===== config.mk =====
export PLATFORM = ihp-sg13g2
export DESIGN_NAME = rvfi_mem_fair_responder
export DESIGN_NICKNAME = d
export VERILOG_FILES = /design/src/rtl/rvfi_mem_fair_responder.sv
export SDC_FILE = /design/constraint.sdc
export NUM_CORES = 1
export LEC_CHECK = 0
export BUFFER_PORTS_ARGS = -buffer_cell sg13g2_buf_2
export CAP_MARGIN = 25
export CORE_MARGIN = 20
export CORE_UTILIZATION = 53
export CTS_BUF_LIST = sg13g2_buf_4 sg13g2_buf_8
export DETAILED_ROUTE_END_ITERATION = 10
export HOLD_SLACK_MARGIN = 0.08
export PLACE_DENSITY = 0.82
export SLEW_MARGIN = 25
export SYNTH_ARGS = -nofsm -noshare
export SYNTH_HDL_FRONTEND = slang
export SYNTH_SLANG_ARGS = --single-unit

===== constraint.sdc =====
create_clock -name clock -period 2 [get_ports clock]
set_input_delay 0.2 -clock clock [delete_from_list [all_inputs] [get_ports clock]]
set_output_delay 0.2 -clock clock [all_outputs]
set_load 0.1 [all_outputs]

===== src/rtl/rvfi_mem_fair_responder.sv =====
// Memory-side responder for core harnesses: NUM_CH independent valid/ready channels with
// bounded (or fixed) stall, per-channel protocol checking and transaction counting.
module rvfi_mem_fair_responder #(
    parameter int unsigned NUM_CH   = 2,
    parameter int unsigned ADDR_W   = 32,
    parameter int unsigned DATA_W   = 32,
    parameter int unsigned MAX_WAIT = 3,
    parameter int unsigned LATENCY  = 1,
    parameter int unsigned MODE     = 0,
    parameter int unsigned CNT_W    = 16
) (
    input  logic                       clock,
    input  logic                       reset,
    input  logic [NUM_CH-1:0]          req_valid_i,
    input  logic [NUM_CH-1:0]          req_we_i,
    input  logic [NUM_CH*ADDR_W-1:0]   req_addr_i,
    input  logic [NUM_CH-1:0]          stall_i,
    input  logic [NUM_CH*DATA_W-1:0]   rdata_src_i,
    output logic [NUM_CH-1:0]          ready_o,
    output logic [NUM_CH*DATA_W-1:0]   rdata_o,
    output logic [NUM_CH*4-1:0]        wait_cnt_o,
    output logic [NUM_CH*CNT_W-1:0]    txn_cnt_o,
    output logic [NUM_CH-1:0]          proto_err_o
);

    localparam int unsigned WC_W = 4;
    localparam logic [WC_W-1:0] MAX_WAIT_C = WC_W'(MAX_WAIT);
    localparam logic [WC_W-1:0] LAT_C      = WC_W'(LATENCY);

    typedef enum logic [1:0] {
        ST_IDLE = 2'd0,
        ST_WAIT = 2'd1,
        ST_RESP = 2'd2
    } state_e;

    // Request attributes that must stay stable while a channel is stalled
    typedef struct packed {
        logic              we;
        logic [ADDR_W-1:0] addr;
    } req_t;

    // The stall counter field is only 4 bits wide
    if (MAX_WAIT > 15) begin : g_bad_max_wait
        $error("rvfi_mem_fair_responder: MAX_WAIT must be <= 15");
    end
    if (MODE > 1) begin : g_bad_mode
        $error("rvfi_mem_fair_responder: MODE must be 0 or 1");
    end
    if (MODE == 1 && LATENCY > MAX_WAIT) begin : g_bad_latency
        $error("rvfi_mem_fair_responder: LATENCY must be <= MAX_WAIT");
    end

    for (genvar c = 0; c < NUM_CH; c++) begin : g_ch
        state_e             state_q, state_d;
        req_t               req_q, req_d, req_in;
        logic [WC_W-1:0]    wcnt_q, wcnt_d;
        logic               ready_q, ready_d;
        logic [DATA_W-1:0]  rdata_q, rdata_d;
        logic [CNT_W-1:0]   txn_q, txn_d;
        logic               err_q, err_d;
        logic               grant;
        logic               viol;

        assign req_in.we   = req_we_i[c];
        assign req_in.addr = req_addr_i[c*ADDR_W +: ADDR_W];

        // Grant condition: bounded nondeterministic stall or fixed latency
        always_comb begin
            grant = 1'b0;
            if (MODE == 1) begin
                grant = (wcnt_q == LAT_C);
            end else begin
                grant = !stall_i[c] || (wcnt_q == MAX_WAIT_C);
            end
        end

        assign viol = !req_valid_i[c] || (req_in != req_q);

        always_comb begin
            state_d = state_q;
            req_d   = req_q;
            wcnt_d  = wcnt_q;
            ready_d = 1'b0;
            rdata_d = rdata_q;
            txn_d   = txn_q;
            err_d   = err_q;
            case (state_q)
                ST_IDLE: begin
                    if (req_valid_i[c]) begin
                        req_d   = req_in;
                        wcnt_d  = '0;
                        state_d = ST_WAIT;
                    end
                end
                ST_WAIT: begin
                    // A protocol violation aborts the request; it wins over a grant
                    if (viol) begin
                        err_d   = 1'b1;
                        wcnt_d  = '0;
                        state_d = ST_IDLE;
                    end else if (grant) begin
                        ready_d = 1'b1;
                        if (!req_q.we) begin
                            rdata_d = rdata_src_i[c*DATA_W +: DATA_W];
                        end
                        state_d = ST_RESP;
                    end else if (wcnt_q != MAX_WAIT_C) begin
                        wcnt_d = wcnt_q + WC_W'(1);
                    end
                end
                ST_RESP: begin
                    txn_d   = txn_q + CNT_W'(1);
                    wcnt_d  = '0;
                    state_d = ST_IDLE;
                end
                default: begin
                    state_d = ST_IDLE;
                end
            endcase
        end

        always_ff @(posedge clock) begin
            if (reset) begin
                state_q <= ST_IDLE;
                req_q   <= '0;
                wcnt_q  <= '0;
                ready_q <= 1'b0;
                rdata_q <= '0;
                txn_q   <= '0;
                err_q   <= 1'b0;
            end else begin
                state_q <= state_d;
                req_q   <= req_d;
                wcnt_q  <= wcnt_d;
                ready_q <= ready_d;
                rdata_q <= rdata_d;
                txn_q   <= txn_d;
                err_q   <= err_d;
            end
        end

        assign ready_o[c]                    = ready_q;
        assign rdata_o[c*DATA_W +: DATA_W]   = rdata_q;
        assign wait_cnt_o[c*WC_W +: WC_W]    = wcnt_q;
        assign txn_cnt_o[c*CNT_W +: CNT_W]   = txn_q;
        assign proto_err_o[c]                = err_q;
    end

endmodule


# == After elaboration in Yosys (flattened, before gate mapping) ==
# Cells that the tools add are included.
# Widths: inputs -> output; s select.
# word_totals
elab_cells,88
input_bits,136
reg_bits,178
output_inout_bits,108
# classes
muxes,20
eq_ne,18
addsub,4
n_reduce_logical,24
bitwise,6
# ops
cell,n
$ne 33x33->1,2
$add 16x1->16 const B,2
$mux 4,8
$pmux 4 s3,2
$ne 3x3->1 const B,6
$reduce_and 4->1,4
$mux 2,6
$reduce_and 2->1,6
$add 4x1->4 const B,2
$eq 4x2->1 const B,2
$ne 4x2->1 const B,2
$pmux 2 s2,2
$not 1->1,6
$reduce_bool 3->1,2
$reduce_or 3->1,2
$eq 2x1->1 const B,2
$eq 2x2->1 const B,2
$logic_not 1->1,4
$logic_not 2->1,2
$logic_or 1x1->1,4
$ne 2x2->1 const B,2
$mux 1,2

# == Depth between registers and ports, before layout ==
# Gate-level depths: netlist (run 1).
# logic_depth
depth_word,5
mapped_depth,10
depth_no_buf,7

# == Least setup slack after synthesis (run 1) ==
# OpenSTA, ideal clock, no wires.
# synth_path
path_type,register to register
from,register g_ch[1].txn_q[0]
to,register g_ch[1].txn_q[15]
synth_period_minus_slack_ns,1.884
arrival_time_ns,1.760
n_path_buf,1
t_required_ns,1.876
setup_slack_ns,0.116
setup_time_ns,0.124
stages_incl_launch_ff,9
cell_sequence,dfrbpq_1 > nand3b_1 > buf_4 > nor4_2 > nand4_1 > nor4_2 > nand4_1 > or3_1 > a21oi_2
# synth_via
elab_chain_cells,1
# synth_rtl
item,line,text
"start, declared",59,"logic [CNT_W-1:0] txn_q, txn_d;"
"start signal, assigned",137,txn_q <= txn_d;
$add 16x1->16,112,txn_d = txn_q + CNT_W'(1);
# No other way between the ends.
# A chain may end at the register's enable or synchronous reset.

# == Final worst setup path (run 1) ==
# layout_path
from,input port req_addr_i[33]
to,register g_ch[1].rdata_q[31]
# layout_via
elab_chain_cells,4
# layout_rtl
item,line,text
"start, declared",16,"input logic [NUM_CH*ADDR_W-1:0] req_addr_i,"
$ne 33x33->1,77,assign viol = !req_valid_i[c] || (req_in != req_q);
$logic_or 1x1->1,77,
$not 1->1 (no source line),-,
$reduce_and 4->1 (no source line),-,
"end signal, assigned",136,rdata_q <= rdata_d;
"end, declared",58,"logic [DATA_W-1:0] rdata_q, rdata_d;"
# No other way between the ends.

==> key figures, run 1 <==
Final layout
  – Final core occ: 0.7538
  – Nets@finish: 1634
  – Area growth syn-to-layout: 39.73%
  – Diodes inserted: 0
  – Share of layout cells above drive strength 1: 0.2073

CTS
  – # clock sinks: 178
  – CTS tree: done
  – Num CTS Buffers: 49
  – Root buffer cell: buf_8
  – CTS H-tree lvls: 5
  – Clk slew on worst S/H paths: 30 ps
  – Clk buf depth: 3
  – Clk Latency, worst-skew pair: 310 ps

Power and ir drop
  – Worst VDD drop: 5.241 mV
  – Leak: 613.8 nW
  – Pwr dens: 377.2 nW/um^2

STA
  – Fmax: 0.5281 GHz
  – Final period utilization: 0.9468
  – Minimum clock period: 1894 ps
  – Slew margin rel.: 0.8504
  – Hold Fails Final Rpt: 0
  – Final setup fails: 0
  – Clk_skew: 7.513 ps
  – Worst Tran Pin Value: 375.1 ps
  – Slew Viols, Final: 0
  – Post-route setup TNS: 0 ps
  – Max-fanout violation count: 1
  – RSZ-0062 raised after global routing: no

GRT
  – Vias in the first global route: 8242
  – First-pass GRT wire length: 55.79 mm
  – Metal2 Resource Use GR: 0.2764
  – Global routing's busiest layer: Metal2
  – Initial antenna violation count: 0
  – Pin count of the biggest net entering global routing: 17
  – Metal4 usage: 0.001476
  – GR Util Metal3: 0.1591
  – Total gr overflow: 0
  – Total track usage: 0.1059

Floorplanning
  – Io pins: 244
  – CORE AREA: 29390 sq um
  – # rows: 45
  – Initial Util: 0.5395
  – Die area: 45360 sq um
  – Die H: 213.0 microns
  – Die X: 213.0 microns
  – Tap cells: 0

Synthesis
  – Main area contributors after synthesis: dfrbpq_1, nand2_1, a21oi_1
  – Syn_area_per_cell: 17.18 sq um
  – Post-synthesis sequential area ratio: 0.5499
  – Unique cell type count in the Yosys netlist: 31
  – #FFs+latches synth: 178
  – Synth Cell Area: 15860 sq um
  – Area leader, netlist: dfrbpq_1
  – Yosys top cell area share: 0.5499
  – Yosys warning count: 1
  – Mapped Cells: 923
  – Top post-synthesis cells by count: nand2_1, dfrbpq_1, a21oi_1
  – Most frequent cell after synthesis: nand2_1
  – Dominant synthesized flop cell: dfrbpq_1

Route
  – Vias per cell: 5.246
  – WL final: 36.56 mm
  – Initial drt markers: 377
  – Vias: 7921
  – Post-route DRC violation count: 0
  – Post-DRT Antenna Nets: 0
  – Routed len/inst: 24.21 microns
  – DRT Pass-1 Iters: 4

Worst setup path
  – Setup crit start kind: input port
  – CP endpoint kind: flip-flop
  – Crit-path max FO: 8
  – CP Data Required Time: 2170 ps
  – Crit path DAT: 2060 ps
  – Crit Path Category: input port to flip-flop

Outcome
  – Failing checks: max-fanout violations
  – Status: finished with violations

Flow run
  – Max-Cap Viols: 0

Place
  – RePlAce Congestion: 0.5795
  – IO Port Bufs: 243
  – DP Wirelength: 26.12 mm

Worst hold path
  – Min-delay worst type: input port to flip-flop
==> layout by cell type, fill, tap and decap left out, types with 4 or more instances in the layout <==
cell type / count
a21oi_1: 108
and2_1: 8
buf_1: 65
buf_2: 250
buf_8: 50
dfrbpq_1: 178
dlygate4sd3_1: 89
inv_1: 24
mux2_1: 32
nand2_1: 191
nand2b_1: 73
nand3_1: 11
nand4_1: 23
nor2_1: 46
nor2b_1: 38
nor3_1: 16
nor4_1: 11
nor4_2: 7
o21ai_1: 10
or2_1: 4
tiehi: 178
xnor2_1: 37
xor2_1: 44
==> repair_timing <==
item                                    4_1_cts  5_1_grt
hold endpoints to repair                     86        3
endpoints found under the setup margin        0       27
gates resized for setup                       0        3
hold buffers                                 86        3
setup buffers                                 0        3
==> kinds of logic after synthesis <==
group                     after synthesis  synth area share
and+or+nand+nor                       437            0.2320
buffers and inverters                  73           0.03673
other                                   1         0.0004577
DFF                                   178            0.5499
AOI/OAI and AO/OA                     121           0.07014
xor gates and xnor gates               81           0.07414
muxes                                  32           0.03661
==> registers in the layout, summed over array words and instances, names as in the netlist <==
| signal | cells |
|---|---|
| g_ch.req_q | 66 |
| g_ch.ready_q | 2 |
| g_ch.txn_q | 32 |
| g_ch.rdata_q | 64 |
| g_ch.err_q | 2 |
| g_ch.wcnt_q | 8 |
| g_ch.state_q | 4 |
==> metrics by stage <==
step | total power [mW] | cells | cell area, sq um | worst slack (ps) | hold WS [ps]
final | 8.358 | 1510 | 22160 | 106.3 | 79.80
after global routing | 8.597 | 1510 | 22160 | 10.04 | 69.93
after CTS | 8.347 | 1504 | 22050 | 96.47 | 80.18
after detailed placement | 5.393 | 1355 | 19410 | 106.1 | 276.3
after global placement | 5.381 | 1355 | 19410 | 151.2 | 279.5
after floorplan | 5.222 | 1100 | 17140 | 116.0 | 259.5
==> critical path: stages <==
cell	delay [ps]
dlygate4sd3_1	360
buf_2	90
xor2_1	100
nor4_1	230
nand4_1	150
buf_2	110
nor4_2	150
nand3b_1	110
buf_4	130
buf_1	140
mux2_1	170
nor2b_1	110
==> power by group <==
group          internal, mW  switching [mW]
logic                 0.268           0.270
clock network          1.81            1.06
registers              4.91          0.0346
total                  7.00            1.36
==> worst paths after layout <==
path                            from             endpoint  slack [ps]  depth (start not counted)
setup / recovery      req_addr_i[33]  g_ch[1].rdata_q[31]         110                         12
hold / removal        req_addr_i[35]     g_ch[1].req_q[3]          80                          3
setup reg to reg  g_ch[1].state_q[0]    g_ch[1].txn_q[15]         230                          8
hold reg to reg        g_ch[0].err_q        g_ch[0].err_q         280                          2
==> metal layers <==
layer | wire (microns) | up-vias
Metal2 | 19930 | 3580
Metal5 | 0 | -
Metal4 | 875 | 0
Metal1 | - | 4165
Metal3 | 15750 | 176
==> layout make-up <==
cell class / count / area, sq um
tie: 178 / 1292
timing repair buffer: 407 / 4246
clock buffer: 49 / 1156
fill: 1216 / 7236
sequential: 178 / 8720
inverter: 13 / 76.20
multi-input combinational: 671 / 6592
clock inverter: 14 / 76.20
Power figures use the tool's default switching activity.
==> run 2, diff against run 1 <==
- BUFFER_PORTS_ARGS: -buffer_cell sg13g2_buf_2 -> not set
- DONT_BUFFER_PORTS: not set -> 1
- PLACE_DENSITY: 0.82 -> 0.72
==> key figures, run 2 (synthesis results as in run 1) <==
STA
  – Final hold slack: 111.6 ps
  – Final setup fails: 0
  – Final period utilization: 0.9695
  – Minimum clock period: 1939 ps
  – Post-route setup TNS: 0 ps
  – Hold Fails Final Rpt: 0
  – Worst setup margin: 60.92 ps
  – Worst Tran Pin Value: 543.2 ps
  – Slew margin rel.: 0.7834
  – Fmax: 0.5157 GHz
  – Slew Viols, Final: 0
  – Max-fanout violation count: 1
  – Clk_skew: 8.045 ps

Floorplanning
  – Die area: 45360 sq um
  – Die H: 213.0 microns
  – # rows: 45
  – Tap cells: 0
  – Io pins: 244
  – CORE AREA: 29390 sq um
  – Die X: 213.0 microns
  – Initial Util: 0.5395

Power and ir drop
  – NetSw: 1.359 mW
  – Reg power frac: 0.591
  – Leak: 651.8 nW
  – Combinational power share: 0.064
  – Overall Power: 8.386 mW
  – Worst VDD drop: 8.489 mV
  – Switch share: 0.1620
  – Internal: 7.026 mW
  – Pwr dens: 386.8 nW/um^2
  – Clock power share: 0.345

Route
  – Initial drt markers: 430
  – Routed len/inst: 28.29 microns
  – Post-DRT Antenna Nets: 0
  – Vias: 7892
  – Vias per cell: 5.694
  – DRT Pass-1 Iters: 4
  – WL final: 39.22 mm
  – Post-route DRC violation count: 0

Final layout
  – Post-route cell area: 21680 sq um
  – Nets@finish: 1510
  – Top Registers: g_ch.req_q (66), g_ch.rdata_q (64), g_ch.txn_q (32)
  – Area growth syn-to-layout: 36.73%
  – Largest reg by FF count: g_ch.req_q
  – Max reg flops: 66
  – Most common cell after layout, fill and taps aside: nand2_1
  – Diodes inserted: 0
  – Final core occ: 0.7377
  – Most frequent cells in the layout: nand2_1, dlygate4sd3_1, dfrbpq_1, tiehi, a21oi_1
  – Finished Layout Cells: 1386
  – Share of layout cells above drive strength 1: 0.05123

Place
  – Setup WS pre-CTS: 131.0 ps
  – Placed cell area: 17200 sq um
  – DP Wirelength: 23.47 mm
  – RePlAce Congestion: 0.5783
  – IO Port Bufs: 0
  – Post-placement cell count: 1117

CTS
  – Root buffer cell: buf_8
  – # clock sinks: 178
  – Clk slew on worst S/H paths: 30 ps
  – Clk buf depth: 3
  – CTS tree: done
  – Num CTS Buffers: 49
  – Clk Latency, worst-skew pair: 310 ps
  – CTS H-tree lvls: 5

GRT
  – Total gr overflow: 0
  – Vias in the first global route: 7817
  – Pin count of the biggest net entering global routing: 90
  – Initial antenna violation count: 0
  – Total track usage: 0.1110
  – First-pass GRT wire length: 57.23 mm

Worst setup path
  – RR Endpoint: g_ch[0].rdata_q[20]
  – Setup crit start kind: flip-flop
  – Reg2Reg Setup Slack: 60 ps
  – Most frequent CP cell: nor4_2
  – Worst-path cell chain: nand2b_2 -> nand4_1 -> nor4_2 -> nand2_1 -> nor4_2 -> buf_4 -> buf_1 -> nand2b_1 -> a21oi_1 -> dlygate4sd3_1
  – CP Data Required Time: 2190 ps
  – Crit Path Category: flip-flop to flip-flop
  – R2R depth: 10
  – Worst R2R Start: g_ch[0].req_q[29]
  – Crit-path max FO: 8
  – Slowest stage delay, CP: 380 ps
  – Worst setup path startpoint: g_ch[0].req_q[29]
  – Crit path DAT: 2120 ps
  – Crit path max-delay cell type: dlygate4sd3_1
  – Worst Setup EP: g_ch[0].rdata_q[20]
  – CP endpoint kind: flip-flop

Outcome
  – Failing checks: max-fanout violations
  – Status: finished with violations

Worst hold path
  – Hold path depth: 3
  – Min-delay worst type: input port to flip-flop

Flow run
  – Max-Cap Viols: 0
[run 2: cell count changes in the layout (fill, tap and decap cells not counted)]
cell / delta
nor4_1: -3
nand2b_2: +1
buf_4: -1
nand2b_1: -1
buf_8: -1
nor4_2: +3
buf_1: +28
buf_2: -244
dlygate4sd3_1: +94
[run 2: layout make-up]
class                   count  area (sq um)
inverters                  13         76.20
flip-flops and latches    178          8720
repair buffers            283          3732
tie cells                 178          1292
clock inverters            14         76.20
clock buffers              49          1156
multi-input cells         671          6630
fillers                  1190          7711
[run 2: worst max-delay path, delay by kind of cell (launching register included)]
| family | cells | cell delay, ps |
|---|---|---|
| and+or+nand+nor | 6 | 850 |
| buffers and inverters | 3 | 690 |
| AOI/OAI and AO/OA | 1 | 70 |
| DFF | 1 | 190 |
[run 2: power groups by stage]
| stage | sequential, mW | clock, mW | combinational (mW) |
|---|---|---|---|
| final | 4.96 | 2.89 | 0.540 |
| after global routing | 4.96 | 3.07 | 0.583 |
| after detailed placement | 5.00 | 0 | 0.245 |
| after global placement | 4.99 | 0 | 0.241 |
| after floorplan | 4.98 | 0 | 0.245 |
| after CTS | 4.95 | 2.90 | 0.497 |
[run 2: metal layers]
metal	GRT usage	vias to the layer above	wire length, microns
Metal1	-	3914	-
Metal2	0.2889	3719	20440
Metal3	0.1671	254	17140
Metal4	0.002067	5	1599
Metal5	0	-	41
[run 2: worst min path at each step]
stage / from / to / slack (ps)
after floorplan: g_ch[0].err_q / g_ch[0].err_q / 260
after global placement: g_ch[0].req_q[11] / g_ch[0].req_q[11] / 290
after detailed placement: g_ch[1].req_q[30] / g_ch[1].req_q[30] / 300
after global routing: rdata_src_i[58] / g_ch[1].rdata_q[26] / 100
after CTS: stall_i[1] / g_ch[1].ready_q / 90
final: stall_i[1] / g_ch[1].ready_q / 110
[run 2: timing repair]
action	in CTS	in global routing
hold endpoints to repair	158	0
setup buffers	0	3
endpoints found under the setup margin	0	35
hold buffers	183	0
gates resized for setup	0	12
==> run 3, diff against run 2 <==
- ABC_AREA: not set -> 1
- SETUP_SLACK_MARGIN: not set -> 0.05
==> key figures, run 3 <==
CTS
  – CTS tree: done
  – Clk slew on worst S/H paths: 30 ps
  – Root buffer cell: buf_8
  – Num CTS Buffers: 49
  – CTS H-tree lvls: 5
  – # clock sinks: 178
  – Clk Latency, worst-skew pair: 300 ps
  – Clk buf depth: 3

Floorplanning
  – CORE AREA: 31130 sq um
  – Die area: 48180 sq um
  – Io pins: 244
  – # rows: 46
  – Die X: 219.5 microns
  – Initial Util: 0.5485
  – Tap cells: 0
  – Die H: 219.5 microns

Synthesis
  – Top post-synthesis cells by count: nor2_1, dfrbpq_1, inv_1
  – Mapped Cells: 1188
  – Synth Cell Area: 17080 sq um
  – #FFs+latches synth: 178
  – Unique cell type count in the Yosys netlist: 31
  – Main area contributors after synthesis: dfrbpq_1, nor2_1, a21oi_1
  – Syn_area_per_cell: 14.37 sq um
  – Area leader, netlist: dfrbpq_1
  – Most frequent cell after synthesis: nor2_1
  – Yosys warning count: 1
  – Post-synthesis sequential area ratio: 0.5107
  – Yosys top cell area share: 0.5107
  – Dominant synthesized flop cell: dfrbpq_1

Worst setup path
  – Reg2Reg Setup Slack: 280 ps
  – Worst Setup EP: g_ch[1].rdata_q[14]
  – Crit-path max FO: 8
  – Setup crit start kind: flip-flop
  – Crit path DAT: 1890 ps
  – CP Data Required Time: 2170 ps
  – R2R depth: 12
  – CP endpoint kind: flip-flop
  – Worst R2R Start: g_ch[1].req_q[7]
  – Worst setup path startpoint: g_ch[1].req_q[7]
  – Crit Path Category: flip-flop to flip-flop
  – RR Endpoint: g_ch[1].rdata_q[14]

STA
  – Clk_skew: 6.203 ps
  – Final setup fails: 0
  – Worst Tran Pin Value: 550.2 ps
  – Final period utilization: 0.8611
  – Fmax: 0.5806 GHz
  – Hold Fails Final Rpt: 0
  – Minimum clock period: 1722 ps
  – Max-fanout violation count: 1
  – Post-route setup TNS: 0 ps
  – RSZ-0062 raised after global routing: no
  – Slew margin rel.: 0.7806
  – Slew Viols, Final: 0

Route
  – DRT Pass-1 Iters: 5
  – Initial drt markers: 415
  – Routed len/inst: 26.73 microns
  – Vias: 9249
  – Post-route DRC violation count: 0
  – Vias per cell: 5.727
  – WL final: 43.18 mm
  – Post-DRT Antenna Nets: 0

Final layout
  – Area growth syn-to-layout: 29.69%
  – Nets@finish: 1739
  – Largest reg by FF count: g_ch.req_q
  – Most frequent cells in the layout: nor2_1, dfrbpq_1, tiehi, inv_1, dlygate4sd3_1
  – Max reg flops: 66
  – Diodes inserted: 0
  – Share of layout cells above drive strength 1: 0.04582
  – Top Registers: g_ch.req_q (66), g_ch.rdata_q (64), g_ch.txn_q (32)
  – Final core occ: 0.7113
  – Most common cell after layout, fill and taps aside: nor2_1
  – Fillers: 1436

GRT
  – Pin count of the biggest net entering global routing: 77
  – Vias in the first global route: 9074
  – First-pass GRT wire length: 64.74 mm
  – Total track usage: 0.1168
  – Total gr overflow: 0
  – Initial antenna violation count: 0

Power and ir drop
  – Combinational power share: 0.074
  – Leak: 705.2 nW
  – Internal: 7.033 mW
  – NetSw: 1.478 mW
  – Clock power share: 0.340
  – Pwr dens: 384.4 nW/um^2
  – Reg power frac: 0.586
  – Switch share: 0.1737
  – Worst VDD drop: 16.31 mV

Place
  – DP Wirelength: 30.64 mm
  – RePlAce Congestion: 0.5920
  – IO Port Bufs: 0

Worst hold path
  – Min-delay worst type: input port to flip-flop
  – Hold path depth: 2

Flow run
  – Max-Cap Viols: 0

Outcome
  – Failing checks: max-fanout violations
  – Status: finished with violations
[run 3: cell count changes after synthesis, sizes merged, moves of 19 or more]
cell,before,now
nor2,46,196
inv,13,148
o21ai,10,118
nand2,191,109
nor3,16,55
nand4,23,57
xor2,44,11
mux2,32,0
nand2b,73,42
xnor2,37,11
a21oi,109,128
[run 3: cell type report]
cell class	count	area, sq um	share of cell area
clock buffers	49	1156	0.05219
repair buffers	252	3048	0.1376
inverters	148	812.9	0.03671
flip-flops and latches	178	8720	0.3938
tie cells	178	1292	0.05834
clock inverters	14	76.20	0.003441
multi-input cells	796	7040	0.3179
[run 3: power by group through the flow]
stage               Sequential [mW]  Clock (mW)  Combinational (mW)
floorplan                      5.01           0               0.342
global placement               5.03           0               0.410
detailed placement             5.03           0               0.416
CTS                            4.99        2.92               0.604
global route                   4.99        3.08               0.695
finish                         4.99        2.89               0.630
[run 3: layer usage]
| layer | routed length, microns | vias up | track usage |
|---|---|---|---|
| Metal1 | - | 4703 | - |
| Metal3 | 18720 | 289 | 0.1786 |
| Metal5 | 14 | - | 0 |
| Metal2 | 22660 | 4251 | 0.3005 |
| Metal4 | 1787 | 6 | 0.001923 |
[run 3: worst min-delay path by stage]
stage	startpoint	to	slack (ps)
after floorplan	g_ch[1].err_q	g_ch[1].err_q	260
after global placement	g_ch[1].req_q[30]	g_ch[1].req_q[30]	280
after detailed placement	reset	g_ch[1].wcnt_q[3]	290
after CTS	req_valid_i[0]	g_ch[0].state_q[0]	80
after global routing	req_valid_i[0]	g_ch[0].state_q[0]	100
final	req_valid_i[0]	g_ch[0].state_q[0]	100
[run 3: logic make-up (layout without fill, tap and decap cells)]
group / count (synthesis) / after routing / synth area share
compound gates: 251 / 251 / 0.1343
buf+inv: 213 / 463 / 0.07704
simple gates: 523 / 523 / 0.2588
flops: 178 / 178 / 0.5107
other cells: 1 / 178 / 0.0004250
xor+xnor: 22 / 22 / 0.01870
[run 3: critical path, stage by stage, from the launching register on]
cell,delay [ps]
dfrbpq_1,210
nor2_1,80
nor2_1,70
nand3b_1,100
nor2_1,70
inv_1,40
nor3_1,200
nand2_1,120
nor2_1,70
buf_1,180
buf_1,200
nand4_1,120
a21oi_1,110
[run 3: metrics by stage]
step	instances	cell area [sq um]	hold WS, ps	power [mW]	setup slack (ps)
finish	1615	22140	99.94	8.512	277.7
global route	1615	22140	98.45	8.770	82.71
CTS	1602	22040	84.21	8.514	273.6
detailed placement	1408	18670	289.5	5.445	283.6
global placement	1408	18670	284.8	5.436	301.5
floorplan	1365	18360	259.5	5.350	263.8
[run 3: timing repair]
action / CTS / global route
setup buffers: 0 / 0
resized for setup: 0 / 2
hold endpoints to repair: 174 / 0
hold buffers: 131 / 0
setup endpoints to repair: 0 / 2
